This run uses the ASAP7 PDK with modified .lib files. The gates' delay, capacitance and power values were changed, so the results differ from those of the original ASAP7. The other PDK files (.lef, .gds, wire RC) are unchanged.

===== src/rtl/mem_access.sv =====
// MEM pipeline stage: passes ALU results through to write-back and runs
// loads/stores on a req/ack data bus (big-endian lanes, sign/zero extension).
module mem_access #(
  parameter int unsigned TIMEOUT = 255
) (
  input  logic        clk,
  input  logic        rst,
  input  logic [4:0]  mem_dest_addr,
  input  logic        mem_wreg,
  input  logic [31:0] mem_dest_data,
  input  logic [3:0]  mem_op,
  input  logic [31:0] mem_addr,
  output logic [4:0]  wb_dest_addr,
  output logic        wb_wreg,
  output logic [31:0] wb_dest_data,
  output logic        stall_req,
  output logic        addr_err,
  output logic        bus_err,
  output logic        dmem_req,
  output logic        dmem_we,
  output logic [31:0] dmem_addr,
  output logic [3:0]  dmem_be,
  output logic [31:0] dmem_wdata,
  input  logic [31:0] dmem_rdata,
  input  logic        dmem_ack
);

  localparam logic [3:0] OP_LB  = 4'd1;
  localparam logic [3:0] OP_LBU = 4'd2;
  localparam logic [3:0] OP_LH  = 4'd3;
  localparam logic [3:0] OP_LHU = 4'd4;
  localparam logic [3:0] OP_LW  = 4'd5;
  localparam logic [3:0] OP_SB  = 4'd6;
  localparam logic [3:0] OP_SH  = 4'd7;
  localparam logic [3:0] OP_SW  = 4'd8;
  localparam logic [7:0] TIMEOUT_L = 8'(TIMEOUT);

  typedef enum logic [1:0] {
    S_IDLE = 2'd0,
    S_REQ  = 2'd1,
    S_DONE = 2'd2
  } state_t;

  function automatic logic is_load(input logic [3:0] op);
    return (op >= OP_LB) && (op <= OP_LW);
  endfunction

  function automatic logic is_store(input logic [3:0] op);
    return (op >= OP_SB) && (op <= OP_SW);
  endfunction

  function automatic logic [3:0] lane_be(input logic [3:0] op, input logic [1:0] off);
    case (op)
      OP_LB, OP_LBU, OP_SB: lane_be = 4'b1000 >> off;
      OP_LH, OP_LHU, OP_SH: lane_be = off[1] ? 4'b0011 : 4'b1100;
      OP_LW, OP_SW:         lane_be = 4'b1111;
      default:              lane_be = 4'b0000;
    endcase
  endfunction

  function automatic logic [31:0] store_data(input logic [3:0] op, input logic [31:0] d);
    case (op)
      OP_SB:   store_data = {4{d[7:0]}};
      OP_SH:   store_data = {2{d[15:0]}};
      OP_SW:   store_data = d;
      default: store_data = 32'd0;
    endcase
  endfunction

  function automatic logic [31:0] load_extract(input logic [3:0] op, input logic [1:0] off,
                                               input logic [31:0] d);
    logic [7:0]  b;
    logic [15:0] h;
    case (off)
      2'd0:    b = d[31:24];
      2'd1:    b = d[23:16];
      2'd2:    b = d[15:8];
      2'd3:    b = d[7:0];
      default: b = 8'd0;
    endcase
    h = off[1] ? d[15:0] : d[31:16];
    case (op)
      OP_LB:   load_extract = {{24{b[7]}}, b};
      OP_LBU:  load_extract = {24'd0, b};
      OP_LH:   load_extract = {{16{h[15]}}, h};
      OP_LHU:  load_extract = {16'd0, h};
      OP_LW:   load_extract = d;
      default: load_extract = 32'd0;
    endcase
  endfunction

  state_t      r_state, w_next;
  logic [3:0]  r_op;
  logic [1:0]  r_off;
  logic [4:0]  r_dest;
  logic        r_wreg;
  logic [7:0]  r_cnt;
  logic [31:0] r_rdata;
  logic        r_err;
  logic        r_dmem_req, r_dmem_we;
  logic [31:0] r_dmem_addr, r_dmem_wdata;
  logic [3:0]  r_dmem_be;

  logic        w_valid, w_misalign, w_timeout;
  logic [4:0]  w_wb_dest_addr;
  logic        w_wb_wreg, w_stall, w_addr_err, w_bus_err;
  logic [31:0] w_wb_dest_data;

  assign w_valid    = is_load(mem_op) || is_store(mem_op);
  assign w_misalign = (((mem_op == OP_LH) || (mem_op == OP_LHU) || (mem_op == OP_SH)) && mem_addr[0])
                    || (((mem_op == OP_LW) || (mem_op == OP_SW)) && (mem_addr[1:0] != 2'd0));
  assign w_timeout  = (r_cnt + 8'd1) == TIMEOUT_L;

  // Next-state and combinational stage outputs
  always_comb begin
    w_next         = r_state;
    w_wb_dest_addr = mem_dest_addr;
    w_wb_wreg      = mem_wreg;
    w_wb_dest_data = mem_dest_data;
    w_stall        = 1'b0;
    w_addr_err     = 1'b0;
    w_bus_err      = 1'b0;
    case (r_state)
      S_IDLE: begin
        if (w_valid && w_misalign) begin
          w_addr_err = 1'b1;
          w_wb_wreg  = 1'b0;
        end else if (w_valid) begin
          // a stalled access must not also commit the pass-through value
          w_stall   = 1'b1;
          w_wb_wreg = 1'b0;
          w_next    = S_REQ;
        end else begin
          w_next = S_IDLE;
        end
      end
      S_REQ: begin
        w_stall   = 1'b1;
        w_wb_wreg = 1'b0;
        if (dmem_ack || w_timeout) begin
          w_next = S_DONE;
        end else begin
          w_next = S_REQ;
        end
      end
      S_DONE: begin
        w_wb_dest_addr = r_dest;
        w_wb_wreg      = r_wreg && is_load(r_op) && !r_err;
        w_wb_dest_data = load_extract(r_op, r_off, r_rdata);
        w_bus_err      = r_err;
        w_next         = S_IDLE;
      end
      default: begin
        w_next = S_IDLE;
      end
    endcase
  end

  // State, captured request and bus registers
  always_ff @(posedge clk or posedge rst) begin
    if (rst) begin
      r_state      <= S_IDLE;
      r_op         <= 4'd0;
      r_off        <= 2'd0;
      r_dest       <= 5'd0;
      r_wreg       <= 1'b0;
      r_cnt        <= 8'd0;
      r_rdata      <= 32'd0;
      r_err        <= 1'b0;
      r_dmem_req   <= 1'b0;
      r_dmem_we    <= 1'b0;
      r_dmem_addr  <= 32'd0;
      r_dmem_be    <= 4'd0;
      r_dmem_wdata <= 32'd0;
    end else begin
      r_state <= w_next;
      case (r_state)
        S_IDLE: begin
          if (w_next == S_REQ) begin
            r_op         <= mem_op;
            r_off        <= mem_addr[1:0];
            r_dest       <= mem_dest_addr;
            r_wreg       <= mem_wreg;
            r_cnt        <= 8'd0;
            r_rdata      <= 32'd0;
            r_err        <= 1'b0;
            r_dmem_req   <= 1'b1;
            r_dmem_we    <= is_store(mem_op);
            r_dmem_addr  <= {mem_addr[31:2], 2'b00};
            r_dmem_be    <= lane_be(mem_op, mem_addr[1:0]);
            r_dmem_wdata <= store_data(mem_op, mem_dest_data);
          end else begin
            r_err <= 1'b0;
          end
        end
        S_REQ: begin
          // ack wins over a timeout landing on the same cycle
          if (dmem_ack) begin
            r_rdata    <= dmem_rdata;
            r_dmem_req <= 1'b0;
            r_dmem_we  <= 1'b0;
          end else if (w_timeout) begin
            r_err      <= 1'b1;
            r_dmem_req <= 1'b0;
            r_dmem_we  <= 1'b0;
          end else begin
            r_cnt <= r_cnt + 8'd1;
          end
        end
        S_DONE: begin
          r_err <= 1'b0;
        end
        default: begin
          r_dmem_req <= 1'b0;
          r_dmem_we  <= 1'b0;
        end
      endcase
    end
  end

  assign wb_dest_addr = rst ? 5'd0  : w_wb_dest_addr;
  assign wb_wreg      = rst ? 1'b0  : w_wb_wreg;
  assign wb_dest_data = rst ? 32'd0 : w_wb_dest_data;
  assign stall_req    = rst ? 1'b0  : w_stall;
  assign addr_err     = rst ? 1'b0  : w_addr_err;
  assign bus_err      = rst ? 1'b0  : w_bus_err;
  assign dmem_req     = r_dmem_req;
  assign dmem_we      = r_dmem_we;
  assign dmem_addr    = r_dmem_addr;
  assign dmem_be      = r_dmem_be;
  assign dmem_wdata   = r_dmem_wdata;

endmodule


===== config.mk =====
export PLATFORM = asap7
export DESIGN_NAME = mem_access
export DESIGN_NICKNAME = d
export VERILOG_FILES = /design/src/rtl/mem_access.sv
export SDC_FILE = /design/constraint.sdc
export NUM_CORES = 1
export LEC_CHECK = 0
export BUFFER_PORTS_ARGS = -buffer_cell BUFx2_ASAP7_75t_R
export CAP_MARGIN = 20
export CORE_UTILIZATION = 45
export CORNER = TC
export CTS_CLUSTER_SIZE = 28
export DETAILED_ROUTE_END_ITERATION = 6
export HOLD_SLACK_MARGIN = 3.0
export PLACE_DENSITY = 0.74
export SLEW_MARGIN = 25
export SYNTH_ARGS = -nofsm -noshare
export SYNTH_HDL_FRONTEND = slang
export SYNTH_SLANG_ARGS = --single-unit
export TC_NLDM_LIB_FILES = /design/modified/asap7sc7p5t_AO_RVT_TT_nldm_211120.lib /design/modified/asap7sc7p5t_INVBUF_RVT_TT_nldm_220122.lib /design/modified/asap7sc7p5t_OA_RVT_TT_nldm_211120.lib /design/modified/asap7sc7p5t_SIMPLE_RVT_TT_nldm_211120.lib /design/modified/asap7sc7p5t_SEQ_RVT_TT_nldm_220123.lib

===== constraint.sdc =====
# times in ps, capacitances in fF
create_clock -name clk -period 430 [get_ports clk]
set_input_delay 86 -clock clk [delete_from_list [all_inputs] [get_ports clk]]
set_output_delay 86 -clock clk [all_outputs]
set_load 2 [all_outputs]

===== asap7_excerpts/config.mk =====
# Some lines of asap7/config.mk
# The design's config.mk overrides what is set with ?=.
export DONT_USE_CELLS          = *x1p*_ASAP7* *xp*_ASAP7*
export DONT_USE_CELLS          += SDF* ICG*
export IO_PLACER_H             ?= M4
export IO_PLACER_V             ?= M5
export PLACE_DENSITY ?= 0.60
export MIN_ROUTING_LAYER       ?= M2
export MIN_CLK_ROUTING_LAYER   ?= M4
export MAX_ROUTING_LAYER       ?= M7

===== asap7_excerpts/tech.lef =====
# Some lines of asap7/lef/asap7_tech_1x_201209.lef
LAYER M2
  TYPE ROUTING ;
  DIRECTION HORIZONTAL ;
  WIDTH 0.018 ;
  PITCH 0.045 0.036 ;
END M2
LAYER M3
  TYPE ROUTING ;
  DIRECTION VERTICAL ;
  PITCH 0.036 ;
  WIDTH 0.018 ;
END M3
LAYER M4
  TYPE ROUTING ;
  DIRECTION HORIZONTAL ;
  PITCH 0.048 ;
  WIDTH 0.024 ;
END M4
LAYER M5
  TYPE ROUTING ;
  DIRECTION VERTICAL ;
  PITCH 0.048 ;
  WIDTH 0.024 ;
END M5
LAYER M6
  TYPE ROUTING ;
  DIRECTION HORIZONTAL ;
  PITCH 0.064 ;
  WIDTH 0.032 ;
END M6
LAYER M7
  TYPE ROUTING ;
  DIRECTION VERTICAL ;
  PITCH 0.064 ;
  WIDTH 0.032 ;
  TYPE ROUTING ;
  DIRECTION VERTICAL ;
END M7
# Some lines of asap7/lef/asap7sc7p5t_28_R_1x_220121a.lef
SITE asap7sc7p5t
  CLASS CORE ;
  SIZE 0.054 BY 0.270 ;
END asap7sc7p5t

===== asap7_excerpts/setRC.tcl =====
# Some lines of asap7/setRC.tcl
# kohm/um and fF/um, for estimates until the routed wires are extracted.
set_layer_rc -layer M2 -resistance 4.62311E-02 -capacitance 1.84542E-01
set_layer_rc -layer M3 -resistance 3.63251E-02 -capacitance 1.53955E-01
set_layer_rc -layer M4 -resistance 2.03083E-02 -capacitance 1.89434E-01
set_layer_rc -layer M5 -resistance 1.93005E-02 -capacitance 1.71593E-01
set_layer_rc -layer M6 -resistance 1.18619E-02 -capacitance 1.76146E-01
set_layer_rc -layer M7 -resistance 1.25311E-02 -capacitance 1.47030E-01
set_wire_rc -signal -resistance 3.23151E-02 -capacitance 1.73323E-01
set_wire_rc -clock -resistance 5.13971E-02 -capacitance 1.44549E-01

===== asap7_excerpts/modified/cells.lib =====
/* Modified .lib (not the original ASAP7 values) */
/* An excerpt, not the whole library; the values are the modified ones that the flow read. It holds,
   for a selection of cell families, the type with the most total area after synthesis of the first
   run. It also covers part of the worst setup path after layout of the first run. Some of that
   path's arcs have their delay table, with only the index points near the path's slews and loads.
   Of an arc's conditions, only those that set its delay on the path are kept. The other tables are
   samples, cut to their first index points. Units and nominal conditions, the same in each file,
   are given once. Everything else is left out. */
/* /design/modified/asap7sc7p5t_AO_RVT_TT_nldm_211120.lib (modified) */
library (asap7sc7p5t_AO_RVT_TT_nldm_211120) {
  delay_model : table_lookup;
  capacitive_load_unit (1,ff);
  leakage_power_unit : "1pW";
  time_unit : "1ps";
  voltage_unit : "1V";
  input_threshold_pct_fall : 50;
  input_threshold_pct_rise : 50;
  nom_voltage : 0.7;
  output_threshold_pct_fall : 50;
  output_threshold_pct_rise : 50;
  slew_lower_threshold_pct_fall : 10;
  slew_lower_threshold_pct_rise : 10;
  slew_upper_threshold_pct_fall : 90;
  slew_upper_threshold_pct_rise : 90;
  lu_table_template (delay_template_7x7_x1) {
    variable_1 : input_net_transition;
    variable_2 : total_output_net_capacitance;
  }
  power_lut_template (power_template_7x7_x1) {
    variable_1 : input_transition_time;
    variable_2 : total_output_net_capacitance;
  }
  cell (AO21x1_ASAP7_75t_R) {
    area : 0.08748;
    leakage_power () {
      value : 213.546;
    }
    pin (Y) {
      direction : output;
      function : "(A1 * A2) + (B)";
      internal_power () {
        related_pin : "B";
        when : "(!A1 * !A2)";
        rise_power (power_template_7x7_x1) {
          index_1 ("5, 10");
          index_2 ("0.72, 1.44, 2.88");
          values ( \
            "0.0879326, 0.0914596, 0.0943472", \
            "0.0843134, 0.0876412, 0.0906349" \
          );
        }
      }
    }
    pin (A1) {
      direction : input;
      capacitance : 0.383657;
      rise_capacitance : 0.383657;
      fall_capacitance : 0.377761;
    }
    pin (A2) {
      direction : input;
      capacitance : 0.393314;
      rise_capacitance : 0.393314;
      fall_capacitance : 0.393031;
    }
    pin (B) {
      direction : input;
      capacitance : 0.393809;
      rise_capacitance : 0.389512;
      fall_capacitance : 0.393809;
    }
  }
  cell (AOI221x1_ASAP7_75t_R) {
    area : 0.20412;
    pin (Y) {
      direction : output;
      function : "(!A1 * !B1 * !C) + (!A1 * !B2 * !C) + (!A2 * !B1 * !C) + (!A2 * !B2 * !C)";
      timing () {
        related_pin : "B1";
        timing_sense : negative_unate;
        timing_type : combinational;
        when : "(A1 * !A2 * B2 * !C)";
        cell_fall (delay_template_7x7_x1) {
          index_1 ("40, 80, 160");
          index_2 ("0.72, 1.44, 2.88");
          values ( \
            "16.1416, 19.8228, 25.9462", \
            "21.2621, 26.2203, 34.1426", \
            "28.6073, 34.9728, 45.41" \
          );
        }
      }
    }
    pin (A1) {
      direction : input;
      capacitance : 0.608771;
      rise_capacitance : 0.597243;
      fall_capacitance : 0.608771;
    }
    pin (A2) {
      direction : input;
      capacitance : 0.576469;
      rise_capacitance : 0.570483;
      fall_capacitance : 0.576469;
    }
    pin (B1) {
      direction : input;
      capacitance : 0.608552;
      rise_capacitance : 0.599967;
      fall_capacitance : 0.608552;
    }
    pin (B2) {
      direction : input;
      capacitance : 0.580362;
      rise_capacitance : 0.576081;
      fall_capacitance : 0.580362;
    }
    pin (C) {
      direction : input;
      capacitance : 0.599785;
      rise_capacitance : 0.599785;
      fall_capacitance : 0.599277;
    }
  }
}
/* /design/modified/asap7sc7p5t_INVBUF_RVT_TT_nldm_220122.lib (modified) */
library (asap7sc7p5t_INVBUF_RVT_TT_nldm_211120) {
  lu_table_template (delay_template_7x7_x1) {
    variable_1 : input_net_transition;
    variable_2 : total_output_net_capacitance;
  }
  cell (BUFx2_ASAP7_75t_R) {
    area : 0.0729;
    pin (Y) {
      direction : output;
      function : "A";
      timing () {
        related_pin : "A";
        timing_sense : positive_unate;
        timing_type : combinational;
        cell_fall (delay_template_7x7_x1) {
          index_1 ("20, 40");
          index_2 ("1.44, 2.88");
          values ( \
            "18.1141, 20.3825", \
            "23.0062, 25.4004" \
          );
        }
      }
    }
    pin (A) {
      direction : input;
      capacitance : 0.395366;
      rise_capacitance : 0.395366;
      fall_capacitance : 0.39533;
    }
  }
  cell (BUFx3_ASAP7_75t_R) {
    area : 0.08748;
    leakage_power () {
      value : 306.954;
    }
    pin (Y) {
      direction : output;
      function : "A";
    }
    pin (A) {
      direction : input;
      capacitance : 0.465897;
      rise_capacitance : 0.465897;
      fall_capacitance : 0.465879;
    }
  }
  cell (INVx1_ASAP7_75t_R) {
    area : 0.04374;
    leakage_power () {
      value : 125.851;
    }
    pin (Y) {
      direction : output;
      function : "!A";
      timing () {
        related_pin : "A";
        timing_sense : negative_unate;
        timing_type : combinational;
        cell_rise (delay_template_7x7_x1) {
          index_1 ("40, 80, 160");
          index_2 ("2.88, 5.76");
          values ( \
            "22.3065, 31.5699", \
            "30.6052, 42.9125", \
            "41.9182, 59.0689" \
          );
        }
      }
    }
    pin (A) {
      direction : input;
      capacitance : 0.495942;
      rise_capacitance : 0.495942;
      fall_capacitance : 0.495718;
    }
  }
}
/* /design/modified/asap7sc7p5t_OA_RVT_TT_nldm_211120.lib (modified) */
library (asap7sc7p5t_OA_RVT_TT_nldm_211120) {
  lu_table_template (delay_template_7x7_x1) {
    variable_1 : input_net_transition;
    variable_2 : total_output_net_capacitance;
  }
  power_lut_template (power_template_7x7_x1) {
    variable_1 : input_transition_time;
    variable_2 : total_output_net_capacitance;
  }
  cell (OA211x2_ASAP7_75t_R) {
    area : 0.11664;
    pin (Y) {
      direction : output;
      function : "(A1 * B * C) + (A2 * B * C)";
      timing () {
        related_pin : "A1";
        timing_sense : positive_unate;
        timing_type : combinational;
        cell_rise (delay_template_7x7_x1) {
          index_1 ("5, 10, 20, 40");
          index_2 ("11.52, 23.04");
          values ( \
            "53.7821, 79.0078", \
            "55.2955, 80.5319", \
            "58.6218, 83.8641", \
            "64.9212, 90.1512" \
          );
        }
      }
    }
    pin (A1) {
      direction : input;
      capacitance : 0.346545;
      rise_capacitance : 0.343017;
      fall_capacitance : 0.346545;
    }
    pin (A2) {
      direction : input;
      capacitance : 0.367005;
      rise_capacitance : 0.366822;
      fall_capacitance : 0.367005;
    }
    pin (B) {
      direction : input;
      capacitance : 0.279607;
      rise_capacitance : 0.279607;
      fall_capacitance : 0.27516;
    }
    pin (C) {
      direction : input;
      capacitance : 0.287162;
      rise_capacitance : 0.287162;
      fall_capacitance : 0.281058;
    }
  }
  cell (OA21x2_ASAP7_75t_R) {
    area : 0.10206;
    leakage_power () {
      value : 503.236;
    }
    pin (Y) {
      direction : output;
      function : "(A1 * B) + (A2 * B)";
      internal_power () {
        related_pin : "B";
        when : "(!A1 * A2)";
        rise_power (power_template_7x7_x1) {
          index_1 ("5, 10");
          index_2 ("1.44, 2.88");
          values ( \
            "0.173348, 0.181725", \
            "0.169653, 0.177777" \
          );
        }
      }
    }
    pin (A1) {
      direction : input;
      capacitance : 0.393826;
      rise_capacitance : 0.388473;
      fall_capacitance : 0.393826;
    }
    pin (A2) {
      direction : input;
      capacitance : 0.415273;
      rise_capacitance : 0.414586;
      fall_capacitance : 0.415273;
    }
    pin (B) {
      direction : input;
      capacitance : 0.406584;
      rise_capacitance : 0.406584;
      fall_capacitance : 0.401229;
    }
  }
}
/* /design/modified/asap7sc7p5t_SIMPLE_RVT_TT_nldm_211120.lib (modified) */
library (asap7sc7p5t_SIMPLE_RVT_TT_nldm_211120) {
  lu_table_template (delay_template_7x7_x1) {
    variable_1 : input_net_transition;
    variable_2 : total_output_net_capacitance;
  }
  cell (AND2x2_ASAP7_75t_R) {
    area : 0.08748;
    leakage_power () {
      value : 392.439;
    }
    pin (Y) {
      direction : output;
      function : "(A * B)";
      timing () {
        related_pin : "A";
        timing_sense : positive_unate;
        timing_type : combinational;
        cell_rise (delay_template_7x7_x1) {
          index_1 ("5, 10");
          index_2 ("1.44, 2.88");
          values ( \
            "15.8935, 18.8242", \
            "16.8842, 19.8061" \
          );
        }
      }
    }
    pin (A) {
      direction : input;
      capacitance : 0.352828;
      rise_capacitance : 0.352828;
      fall_capacitance : 0.343175;
    }
    pin (B) {
      direction : input;
      capacitance : 0.384215;
      rise_capacitance : 0.383998;
      fall_capacitance : 0.384215;
    }
  }
  cell (MAJx2_ASAP7_75t_R) {
    area : 0.13122;
    leakage_power () {
      value : 438.509;
    }
    pin (Y) {
      direction : output;
      function : "(A * B) + (A * C) + (B * C)";
      timing () {
        related_pin : "A";
        timing_sense : positive_unate;
        timing_type : combinational;
        cell_rise (delay_template_7x7_x1) {
          index_1 ("5, 10, 20");
          index_2 ("1.44, 2.88, 5.76");
          values ( \
            "17.8813, 21.0543, 26.4418", \
            "19.0985, 22.2652, 27.6524", \
            "21.7676, 24.9219, 30.3085" \
          );
        }
      }
    }
    pin (A) {
      direction : input;
      capacitance : 0.418333;
      rise_capacitance : 0.418078;
      fall_capacitance : 0.418333;
    }
    pin (B) {
      direction : input;
      capacitance : 0.789397;
      rise_capacitance : 0.783139;
      fall_capacitance : 0.789397;
    }
    pin (C) {
      direction : input;
      capacitance : 0.671307;
      rise_capacitance : 0.671307;
      fall_capacitance : 0.670725;
    }
  }
  cell (NAND2x1_ASAP7_75t_R) {
    area : 0.08748;
    leakage_power () {
      value : 130.467;
    }
    pin (Y) {
      direction : output;
      function : "(!A) + (!B)";
      timing () {
        related_pin : "A";
        timing_sense : negative_unate;
        timing_type : combinational;
        cell_rise (delay_template_7x7_x1) {
          index_1 ("5, 10, 20");
          index_2 ("0.72, 1.44, 2.88");
          values ( \
            "10.0658, 12.9411, 18.5491", \
            "11.7297, 14.6994, 20.2887", \
            "15.2782, 18.1919, 23.8505" \
          );
        }
      }
    }
    pin (A) {
      direction : input;
      capacitance : 0.821852;
      rise_capacitance : 0.821852;
      fall_capacitance : 0.791796;
    }
    pin (B) {
      direction : input;
      capacitance : 0.821975;
      rise_capacitance : 0.82074;
      fall_capacitance : 0.821975;
    }
  }
  cell (NOR2x1_ASAP7_75t_R) {
    area : 0.08748;
    leakage_power () {
      value : 170.691;
    }
    pin (Y) {
      direction : output;
      function : "(!A * !B)";
      timing () {
        related_pin : "A";
        timing_sense : negative_unate;
        timing_type : combinational;
        cell_rise (delay_template_7x7_x1) {
          index_1 ("5, 10, 20");
          index_2 ("0.72, 1.44");
          values ( \
            "7.88173, 10.2644", \
            "9.15863, 11.5601", \
            "11.186, 13.8582" \
          );
        }
      }
    }
    pin (A) {
      direction : input;
      capacitance : 0.720979;
      rise_capacitance : 0.693895;
      fall_capacitance : 0.720979;
    }
    pin (B) {
      direction : input;
      capacitance : 0.73237;
      rise_capacitance : 0.73237;
      fall_capacitance : 0.730591;
    }
  }
  cell (OR2x2_ASAP7_75t_R) {
    area : 0.08748;
    leakage_power () {
      value : 213.264;
    }
    pin (Y) {
      direction : output;
      function : "(A) + (B)";
      timing () {
        related_pin : "A";
        timing_sense : positive_unate;
        timing_type : combinational;
        cell_rise (delay_template_7x7_x1) {
          index_1 ("5, 10");
          index_2 ("1.44, 2.88, 5.76");
          values ( \
            "13.0831, 15.4687, 19.7362", \
            "14.3305, 16.7274, 20.9969" \
          );
        }
      }
    }
    pin (A) {
      direction : input;
      capacitance : 0.435777;
      rise_capacitance : 0.426094;
      fall_capacitance : 0.435777;
    }
    pin (B) {
      direction : input;
      capacitance : 0.447857;
      rise_capacitance : 0.447857;
      fall_capacitance : 0.446821;
    }
  }
  cell (TIEHIx1_ASAP7_75t_R) {
    area : 0.04374;
    leakage_power () {
      value : 2.30607;
    }
    pin (H) {
      direction : output;
      function : "1";
    }
  }
  cell (XNOR2x2_ASAP7_75t_R) {
    area : 0.16038;
    leakage_power () {
      value : 565.323;
    }
    pin (Y) {
      direction : output;
      function : "(A * B) + (!A * !B)";
      timing () {
        related_pin : "A";
        timing_sense : positive_unate;
        timing_type : combinational;
        when : "B";
        cell_rise (delay_template_7x7_x1) {
          index_1 ("5, 10, 20");
          index_2 ("1.44, 2.88, 5.76");
          values ( \
            "25.0254, 29.2488, 36.5017", \
            "26.3449, 30.5677, 37.8221", \
            "28.914, 33.1229, 40.3502" \
          );
        }
      }
    }
    pin (A) {
      direction : input;
      capacitance : 0.690585;
      rise_capacitance : 0.687559;
      fall_capacitance : 0.690585;
    }
    pin (B) {
      direction : input;
      capacitance : 0.667647;
      rise_capacitance : 0.667647;
      fall_capacitance : 0.593397;
    }
  }
}
/* /design/modified/asap7sc7p5t_SEQ_RVT_TT_nldm_220123.lib (modified) */
library (asap7sc7p5t_SEQ_RVT_TT_nldm_220123) {
  lu_table_template (delay_template_7x7) {
    variable_1 : input_net_transition;
    variable_2 : total_output_net_capacitance;
  }
  power_lut_template (passive_power_template_7x1) {
    variable_1 : input_transition_time;
  }
  cell (DFFASRHQNx1_ASAP7_75t_R) {
    area : 0.37908;
    leakage_power () {
      value : 444.375;
    }
    pin (QN) {
      direction : output;
      function : "IQN";
      timing () {
        related_pin : "CLK";
        timing_sense : non_unate;
        timing_type : rising_edge;
        cell_fall (delay_template_7x7) {
          index_1 ("5, 10");
          index_2 ("5.76, 11.52");
          values ( \
            "85.484, 108.396", \
            "87.317, 110.234" \
          );
        }
      }
    }
    pin (CLK) {
      direction : input;
      capacitance : 0.45827;
      rise_capacitance : 0.45827;
      fall_capacitance : 0.456485;
      internal_power () {
        when : "(!D * !RESETN * !SETN * !QN)";
        rise_power (passive_power_template_7x1) {
          index_1 ("5, 10, 20");
          values ( \
            "0.368479, 0.364469, 0.357735" \
          );
        }
      }
    }
    pin (D) {
      direction : input;
      capacitance : 0.556062;
      rise_capacitance : 0.556062;
      fall_capacitance : 0.553167;
    }
    pin (RESETN) {
      direction : input;
      capacitance : 0.732392;
      rise_capacitance : 0.732392;
      fall_capacitance : 0.729951;
    }
    pin (SETN) {
      direction : input;
      capacitance : 1.06866;
      rise_capacitance : 1.06647;
      fall_capacitance : 1.06866;
    }
    ff (IQN,IQNN) {
      clear : "!SETN";
      clocked_on : "CLK";
      next_state : "!D";
      preset : "!RESETN";
    }
  }
}

The following results are with the modified .lib, not the original.
# Word level (Yosys, flattened, before mapping)
# Cells that the tools add are included.
# Widths: inputs -> output; s select.
[totals]
reg_bits = 123
output_inout_bits = 111
elab_cells = 120
[op_classes]
add_sub_neg = 1
magnitude_cmp = 6
n_eq_ne = 26
shifts = 1
muxes = 43
n_bitwise = 1
n_reduce_logical = 29
[op_table]
columns = ["operator", "count"]
rows = [
  ["$pmux 32 s5", 1],
  ["$mux 32", 4],
  ["$pmux 32 s3", 1],
  ["$pmux 32 s2", 1],
  ["$pmux 8 s4", 1],
  ["$eq 4x3->1 const B", 6],
  ["$mux 8", 3],
  ["$mux 1", 18],
  ["$eq 4x2->1 const B", 4],
  ["$mux 16", 1],
  ["$pmux 8 s2", 1],
  ["$pmux 4 s3", 1],
  ["$mux 5", 2],
  ["$ne 2x2->1 const B", 5],
  ["$pmux 1 s3", 3],
  ["$reduce_and 3->1", 3],
  ["$add 8x1->8 const B", 1],
  ["$eq 4x1->1 const B", 2],
  ["$eq 8x8->1 const B", 1],
  ["$ge 4x1->1 const B", 2],
  ["$le 4x3->1 const B", 2],
  ["$logic_and 1x1->1", 8],
  ["$eq 2x1->1 const B", 3],
  ["$eq 2x2->1 const B", 3],
  ["other kinds (18)", 30],
]

# Logic depth before layout (Yosys ltp)
# Gate-level depths: netlist of the first run.
[logic_depth]
ltp_word = 11
depth_mapped = 10

# Worst setup path before layout of the first run
# No wires, ideal clock.
[synth_path]
path_kind = "input -> output"
start = "input port rst"
end = "output port wb_dest_addr[0]"
arrival_time_ps = 347.9
slack_ps = -3.9
path_stages = 4
n_path_buf = 2
path_cell_list = "INVx1 -> BUFx2 -> OA211x2 -> BUFx2"
[synth_between]
elab_chain_len = 1
[synth_rtl]
columns = ["item", "line_no", "rtl"]
rows = [
  ["from (decl)", "7", "input logic rst,"],
  ["$mux 5", "221", "assign wb_dest_addr = rst ? 5'd0 : w_wb_dest_addr;"],
  ["to (decl)", "13", "output logic [4:0] wb_dest_addr,"],
]
# Every way passes these cells.

# Final worst setup path of the first run
[layout_path]
start = "register r_off[1]"
end = "output port wb_dest_data[23]"
[layout_between]
elab_chain_len = 5
elab_cells_between_ends = 9
[layout_rtl]
columns = ["item", "line_no", "rtl"]
rows = [
  ["from (decl)", "94", "logic [1:0] r_off;"],
  ["from (signal assigned)", "181", "r_off <= mem_addr[1:0];"],
  ["$eq 2x2->1 (tied with other cells)", "74", "case (off)"],
  ["$pmux 8 s4", "74", ""],
  ["$pmux 32 s5 (*)", "82", "case (op)"],
  ["$mux 32 (*)", "123", "case (r_state)"],
  ["$mux 32 (*)", "223", "assign wb_dest_data = rst ? 32'd0 : w_wb_dest_data;"],
  ["to (decl)", "15", "output logic [31:0] wb_dest_data,"],
]
# Every way passes the cells marked *; elsewhere a longest branch is shown, timed or not.

# Cells and area after synthesis of the first run, for the excerpt's cell types
[synth_cells_by_type]
columns = ["cell", "count", "total_area_um2"]
rows = [
  ["DFFASRHQNx1", 123, 46.627],
  ["OA21x2", 86, 8.777],
  ["AO21x1", 99, 8.661],
  ["BUFx3", 96, 8.398],
  ["INVx1", 159, 6.955],
  ["BUFx2", 85, 6.196],
  ["AOI221x1", 25, 5.103],
  ["OA211x2", 18, 2.100],
  ["AND2x2", 22, 1.925],
  ["OR2x2", 19, 1.662],
  ["NAND2x1", 13, 1.137],
  ["NOR2x1", 5, 0.437],
  ["XNOR2x2", 1, 0.160],
  ["MAJx2", 1, 0.131],
  ["TIEHIx1", 1, 0.044],
  ["other types (20)", 172, 19.916],
  ["all cells", 925, 118.229],
]

# Cell delays on the worst setup path of the routed design of the first run
# With extracted wires. A load is pins plus wire; the timer also models wire resistance, so a delay can differ from the table's value at that load.
[layout_path_start]
path_kind = "register -> output"
launch_clk_at_ps = 54.9
[layout_arcs]
columns = ["cell", "pins", "edges", "input_wire_delay_ps", "input_transition_ps", "fanout", "load_fF", "cell_delay_ps"]
rows = [
  ["DFFASRHQNx1", "CLK to QN", "rise to fall", 0.0, 9.3, 10, 6.58, 89.2],
  ["INVx1", "A to Y", "fall to rise", 0.9, 68.9, 5, 2.91, 28.3],
  ["AO211x2", "A2 to Y", "rise to rise", 0.3, 33.5, 1, 0.49, 21.4],
  ["OA21x2", "B to Y", "rise to rise", 0.0, 6.6, 3, 1.45, 24.2],
  ["OA211x2", "A1 to Y", "rise to rise", 0.1, 13.3, 16, 11.76, 55.7],
  ["AOI221x1", "B1 to Y", "rise to fall", 1.3, 66.9, 1, 0.99, 21.3],
  ["BUFx2", "A to Y", "fall to fall", 0.1, 24.8, 1, 2.20, 20.4],
]
[layout_capture]
arrival_time_ps = 318.3
t_required_ps = 344.0
slack_ps = 25.7

The following results are with the modified .lib, not the original.
==> run metrics, run 1 <==
TritonCTS clock tree=built; r2r endpoint=dmem_wdata[20]; sw frac=0.300; pins over their slew limit=0; wire length of the first global-routing pass=4320 um; placer's final routability congestion estimate=0.588; area of the multi-input gates=49.0 um2; clock root buffer master=BUFx4; final count of hold timing violations=0; sinks on the clock net=123; Mapped Cells=925; number of buffer cells added on primary ports=217; CP Data Required Time=344 ps; total gr overflow=0; Synth top area share=0.394; Top FF cell, synth=DFFASRHQNx1; pwr/cell area=13600 mW/mm2; crit path capture=wb_dest_data[23]; Final Routed Wirelength=2920 um; I/O pins=220; worst clock skew=3.74 ps; Worst Setup Path Type=flip-flop to primary output; CP Depth=6; maximum buffer depth of the clock tree=2; die height=18.2 um; Internal Pwr Total=0.00127 W; total number of nets in the final design=1217; number of fill cells in the layout=1374; Worst Setup End Kind=primary output; drt first-iter violations=306; CP arrival=318 ps; clock edge transition at the registers on the reported setup and hold paths=10 ps; worst path buffer plus inverter count=2; worst min-delay path category=input port to flip-flop; FF-to-FF path depth=7; CP startpoint kind=flip-flop; unrepaired setup endpoints after global routing=false; combinational group share of total power=0.382; number of levels in the clock H-tree=4; Synth async-reset ratio=1.00; count of synthesis-stage warnings from yosys=1; status=completed; worst slew margin relative to its limit=0.512; setup slack at placement=34.1 ps; total net switching power=0.000545 W; part of the power in registers=0.434; min setup slack post-route=25.7 ps; worst-case hold slack=42.7 ps; Post-Route Setup TNS=0 ps; achievable frequency=2470 MHz; count of inserted antenna diode cells=0; post-cts hold buffer count=0; die width=18.2 um; FF+latch area=46.6 um2; slowest stage delay, CP=89 ps; flip-flop and latch count after synthesis=123; post-detailed-route DRC marker count=0; DP Wirelength=2160 um; number of distinct library cells after synthesis=35; total die area=332 um2; hold wc startpoint=dmem_rdata[28]; CTS buffer count=17; chain of cells forming the critical path=INVx1 > AO211x2 > OA21x2 > OA211x2 > AOI221x1 > BUFx2; routed wirelength normalized by instance count=2.36 um; Starting Density=0.460; measured slew at the worst slew-check pin=156 ps; total via count in the routed design=9079; Avg Vias per Cell=7.35; worst skew pair latency=56 ps; origin of the worst setup path=r_off[1]; Max VDD drop=4.46 mV; quantity of gates resized following cts=0; worst r2r src=r_state[0]; global routing usage summed across all routing layers=0.103; share of the clock period used by the worst path=0.940; Layout Area Growth over Synthesis=12.6%; antenna-violating nets left=0; Critical Path Fanout Max=16; Crit-path slowest cell=DFFASRHQNx1; row cnt=59; sequential element share of the synthesized area=0.394; dominant cell type by area after synthesis=DFFASRHQNx1; leading post-synthesis cells by cell area=DFFASRHQNx1 39%, OA21x2 7.4%, AO21x1 7.3%; part of the power in the clock network=0.184; flop2flop setup slack=120 ps; number of max-cap violations=0; Final setup violation count=0; netlist area before placement=118 um2; average cell area after synthesis=0.128 um2; post-layout min period=404 ps; vias in the first global route=8172; proportion of layout cells with a drive suffix above 1=0.374; Pre-Repair DR Iteration Count=4; core region area=257 um2; maximum number of pins on one net before global-route repair=90; number of setup buffers added after CTS=0; leakage power=172 nW; CP top delay family=compound AO/OA/AOI/OAI gates
[cell usage in the layout (no fill, tap or decap), drive strengths merged, types with 11 or more instances in the layout]
cell type,netlist,routed
AO32,48,48
OR2,19,19
INV,159,166
OA21,86,86
AOI22,11,11
AND2,22,22
AO21,99,99
AND3,20,20
AOI221,25,25
TIEHI,1,123
BUF,188,250
OR3,11,11
OA211,18,18
AOI21,20,20
OAI21,18,18
DFFASRHQN,123,123
NAND2,15,15
[per-layer routing]
layer | track usage | wire (um) | vias to the layer above
M7 | 0 | 0 | -
M6 | 0 | 0 | 0
M5 | 0.0330 | 123 | 0
M4 | 0.0399 | 444 | 128
M3 | 0.197 | 1350 | 733
M2 | 0.242 | 1000 | 4940
M1 | - | - | 3278
[flip-flops by register name, summed over array words and instances (netlist names)]
name	cells
r_err	1
r_rdata	32
dmem_addr	30
r_wreg	1
r_dest	5
r_cnt	8
dmem_req	1
dmem_we	1
r_off	2
dmem_wdata	32
dmem_be	4
r_op	4
r_state	2
[layout make-up]
| cell class | instances | share of cell area |
|---|---|---|
| inverter | 159 | 0.0525 |
| timing repair buffer | 229 | 0.127 |
| tap | 118 | 0.0258 |
| clock buffer | 21 | 0.0306 |
| tie | 125 | 0.0411 |
| clock inverter | 7 | 0.00482 |
| multi-input combinational | 453 | 0.368 |
| sequential | 123 | 0.350 |
[power by group through the flow]
stage          sequential, W  clock [W]  combinational (W)
6_report            0.000788   0.000334           0.000694
3_5_place_dp        0.000794          0           0.000692
3_3_place_gp        0.000791          0           0.000686
5_1_grt             0.000795   0.000348           0.000729
4_1_cts             0.000787   0.000338           0.000695
2_1_floorplan       0.000770          0           0.000699
[per-stage QoR]
| step | instance area [um2] | power (W) | utilization | std cells |
|---|---|---|---|---|
| after floorplan | 124 | 0.00147 | - | 1048 |
| after global placement | 128 | 0.00148 | 0.499 | 1207 |
| after detailed placement | 128 | 0.00149 | 0.499 | 1207 |
| after CTS | 133 | 0.00182 | 0.518 | 1235 |
| after global routing | 133 | 0.00187 | 0.518 | 1235 |
| final | 133 | 0.00182 | 0.518 | 1235 |
[how the worst min path moves through the flow]
stage / to / slack [ps] / depth (start not counted)
2_1_floorplan: r_wreg / 52 / 1
3_3_place_gp: r_wreg / 54 / 1
3_5_place_dp: r_wreg / 54 / 1
4_1_cts: r_rdata[28] / 41 / 2
5_1_grt: r_rdata[28] / 39 / 2
6_report: r_rdata[28] / 43 / 2
[cells in the mapped netlist, types with 19 or more instances]
cell	number
AOI221x1	25
AOI21x1	20
AO21x1	99
OR2x2	19
INVx1	159
OA21x2	86
AO32x1	48
DFFASRHQNx1	123
BUFx2	85
AND2x2	22
AND3x1	20
BUFx3	96
[cells by family after synthesis]
family / count (synthesis) / synth area share
DFF: 123 / 0.394
AOI/OAI and AO/OA: 338 / 0.324
and+or+nand+nor: 113 / 0.0879
xor gates and xnor gates: 1 / 0.00136
buffers and inverters: 347 / 0.191
adders and majority gates: 1 / 0.00111
other: 2 / 0.000740
Power figures use the tool's default switching activity.
==> inputs of run 2 (changes only) <==
--- a/config.mk
+++ b/config.mk
@@ -7,12 +7,14 @@
 export LEC_CHECK = 0
 export BUFFER_PORTS_ARGS = -buffer_cell BUFx2_ASAP7_75t_R
 export CAP_MARGIN = 20
-export CORE_UTILIZATION = 45
+export CELL_PAD_IN_SITES_DETAIL_PLACEMENT = 2
+export CELL_PAD_IN_SITES_GLOBAL_PLACEMENT = 2
+export CORE_UTILIZATION = 32
 export CORNER = TC
 export CTS_CLUSTER_SIZE = 28
 export DETAILED_ROUTE_END_ITERATION = 6
 export HOLD_SLACK_MARGIN = 3.0
-export PLACE_DENSITY = 0.74
+export PLACE_DENSITY = 0.82
 export SLEW_MARGIN = 25
 export SYNTH_ARGS = -nofsm -noshare
 export SYNTH_HDL_FRONTEND = slang
The following results are with the modified .lib, not the original.
==> run 2 against run 1 <==
  * Sequential cell count did not move
  * Worst setup slack got worse by 3.3 ps
  * Global-route usage fell by 1.4 points
  * Fmax fell by 0.80%
  * Critical path depth did not move
  * Largest power group unchanged
==> run metrics, run 2 (synthesis results as in run 1) <==
Starting Density=0.326 (was 0.460); leakage power=172 nW (about the same); proportion of layout cells with a drive suffix above 1=0.376 (was 0.374); worst r2r src=r_state[0] (unchanged); Final Routed Wirelength=3410 um (was 2920 um); sinks on the clock net=123 (unchanged); number of fill cells in the layout=2210 (was 1374); Crit-path slowest cell=DFFASRHQNx1 (unchanged); part of the power in registers=0.433 (was 0.434); number of setup buffers added after CTS=0 (unchanged); Final setup violation count=0 (unchanged); clock edge transition at the registers on the reported setup and hold paths=11 ps (was 10 ps); Worst Setup End Kind=primary output (unchanged); leading cell types in the layout, fill and taps excluded=217 x BUFx2, 158 x INVx1, 123 x DFFASRHQNx1, 123 x TIEHIx1, 99 x AO21x1 (unchanged); placer's final routability congestion estimate=0.567 (was 0.588); r2r endpoint=dmem_wdata[20] (unchanged); status=completed (unchanged); FF-to-FF path depth=6 (was 7); Post-Route Setup TNS=0 ps (unchanged); row cnt=70 (was 59); total die area=450 um2 (was 332 um2); maximum number of pins on one net before global-route repair=80 (was 90); leading cell type in the layout, fill and taps excluded=BUFx2 (unchanged); global routing usage summed across all routing layers=0.0898 (was 0.103); die height=21.2 um (was 18.2 um); crit path capture=wb_dest_data[26] (was wb_dest_data[23]); routed wirelength normalized by instance count=2.70 um (was 2.36 um); total via count in the routed design=9108 (was 9079); die width=21.2 um (was 18.2 um); achievable frequency=2450 MHz (was 2470 MHz); Max VDD drop=3.29 mV (was 4.46 mV); worst min-delay path category=input port to asynchronous set/reset pin (was input port to flip-flop); pins over their slew limit=0 (unchanged); Worst Setup Path Type=flip-flop to primary output (unchanged); total number of nets in the final design=1218 (was 1217); post-layout min period=408 ps (was 404 ps); FF+latch area=46.6 um2 (unchanged); worst clock skew=3.58 ps (was 3.74 ps); clock root buffer master=BUFx4 (unchanged); worst skew pair latency=56 ps (about the same); antenna-violating nets left=0 (unchanged); number of buffer cells added on primary ports=217 (unchanged); DP Wirelength=2540 um (was 2160 um); Layout Area Growth over Synthesis=13.2% (was 12.6%); worst path buffer plus inverter count=2 (unchanged); I/O pins=220 (unchanged); CP startpoint kind=flip-flop (unchanged); unrepaired setup endpoints after global routing=false (unchanged); CTS buffer count=17 (unchanged); worst slew margin relative to its limit=0.484 (was 0.512); measured slew at the worst slew-check pin=165 ps (was 156 ps); total gr overflow=0 (unchanged); CP arrival=322 ps (was 318 ps); number of max-cap violations=0 (unchanged); share of the clock period used by the worst path=0.948 (was 0.940); pwr/cell area=13600 mW/mm2 (about the same); post-detailed-route DRC marker count=0 (unchanged); vias in the first global route=8578 (was 8172); CP top delay family=compound AO/OA/AOI/OAI gates (unchanged); chain of cells forming the critical path=INVx1 > AO211x2 > OA21x2 > OA211x2 > AOI221x1 > BUFx2 (unchanged); flop2flop setup slack=125 ps (was 120 ps); count of inserted antenna diode cells=0 (unchanged); post-cts hold buffer count=0 (unchanged); Critical Path Fanout Max=16 (unchanged); TritonCTS clock tree=built (unchanged); origin of the worst setup path=r_off[1] (unchanged); total net switching power=0.000567 W (was 0.000545 W); utilization of the core after routing=0.369 (was 0.518); wire length of the first global-routing pass=5020 um (was 4320 um); Internal Pwr Total=0.00125 W (was 0.00127 W); CP Depth=6 (unchanged); maximum buffer depth of the clock tree=2 (unchanged); part of the power in the clock network=0.181 (was 0.184); combinational group share of total power=0.386 (was 0.382); final count of hold timing violations=0 (unchanged); Pre-Repair DR Iteration Count=4 (unchanged); setup slack at placement=25.4 ps (was 34.1 ps); CP Data Required Time=344 ps (about the same); core region area=362 um2 (was 257 um2); quantity of gates resized following cts=0 (unchanged); drt first-iter violations=124 (was 306); sw frac=0.311 (was 0.300); slowest stage delay, CP=89 ps (about the same); number of levels in the clock H-tree=4 (unchanged); Avg Vias per Cell=7.22 (was 7.35); area of the multi-input gates=49.0 um2 (unchanged); min setup slack post-route=22.4 ps (was 25.7 ps)
-- run 2: cell count changes in the layout (fill, tap and decap cells not counted), sizes merged --
cell,previous run,this run
INV,166,171
BUF,250,249
-- run 2: through the flow --
stage | area, um2 | hold WS [ps] | total power [W] | cells
after global routing | 134 | 35.6 | 0.00189 | 1261
after detailed placement | 129 | 54.9 | 0.00150 | 1230
after floorplan | 124 | 51.7 | 0.00147 | 1048
after global placement | 129 | 53.1 | 0.00149 | 1230
after CTS | 134 | 36.3 | 0.00183 | 1261
final | 134 | 39.0 | 0.00182 | 1261
-- run 2: how the worst min path moves through the flow --
| stage | endpoint | slack, ps | startpoint | cells past startpoint |
|---|---|---|---|---|
| after floorplan | r_wreg | 52 | r_wreg | 1 |
| after CTS | r_rdata[24] | 36 | dmem_rdata[24] | 2 |
| after detailed placement | dmem_wdata[31] | 55 | dmem_wdata[31] | 1 |
| final | dmem_wdata[29] | 39 | rst | 2 |
| after global routing | r_rdata[24] | 36 | dmem_rdata[24] | 2 |
| after global placement | dmem_wdata[29] | 53 | dmem_wdata[29] | 1 |
-- run 2: worst register-to-register path, stage delays in order (launching register included) --
cell         delay [ps]
DFFASRHQNx1          61
BUFx3                24
NAND2x1              20
AOI21x1              20
NAND2x2              21
BUFx3                52
OA21x2               86
-- run 2: cell type report --
type                    instances  area share
tie cells                     125      0.0409
well taps                     140      0.0305
multi-input cells             453       0.366
clock buffers                  19      0.0265
inverters                     159      0.0522
clock inverters                12     0.00817
repair buffers                230       0.127
flip-flops and latches        123       0.349
-- run 2: power groups by stage --
stage	logic, W	registers, W	clock network (W)
final	0.000703	0.000787	0.000330
after global routing	0.000744	0.000796	0.000346
after CTS	0.000710	0.000789	0.000335
after detailed placement	0.000707	0.000796	0
after global placement	0.000699	0.000792	0
after floorplan	0.000699	0.000770	0
-- run 2: routing by layer --
metal / vias up / GRT usage / routed length (um)
M5: 2 / 0.0336 / 168
M1: 3283 / - / -
M4: 126 / 0.0337 / 322
M7: - / 0 / 0
M6: 0 / 0 / 0
M3: 552 / 0.173 / 1590
M2: 5145 / 0.201 / 1330
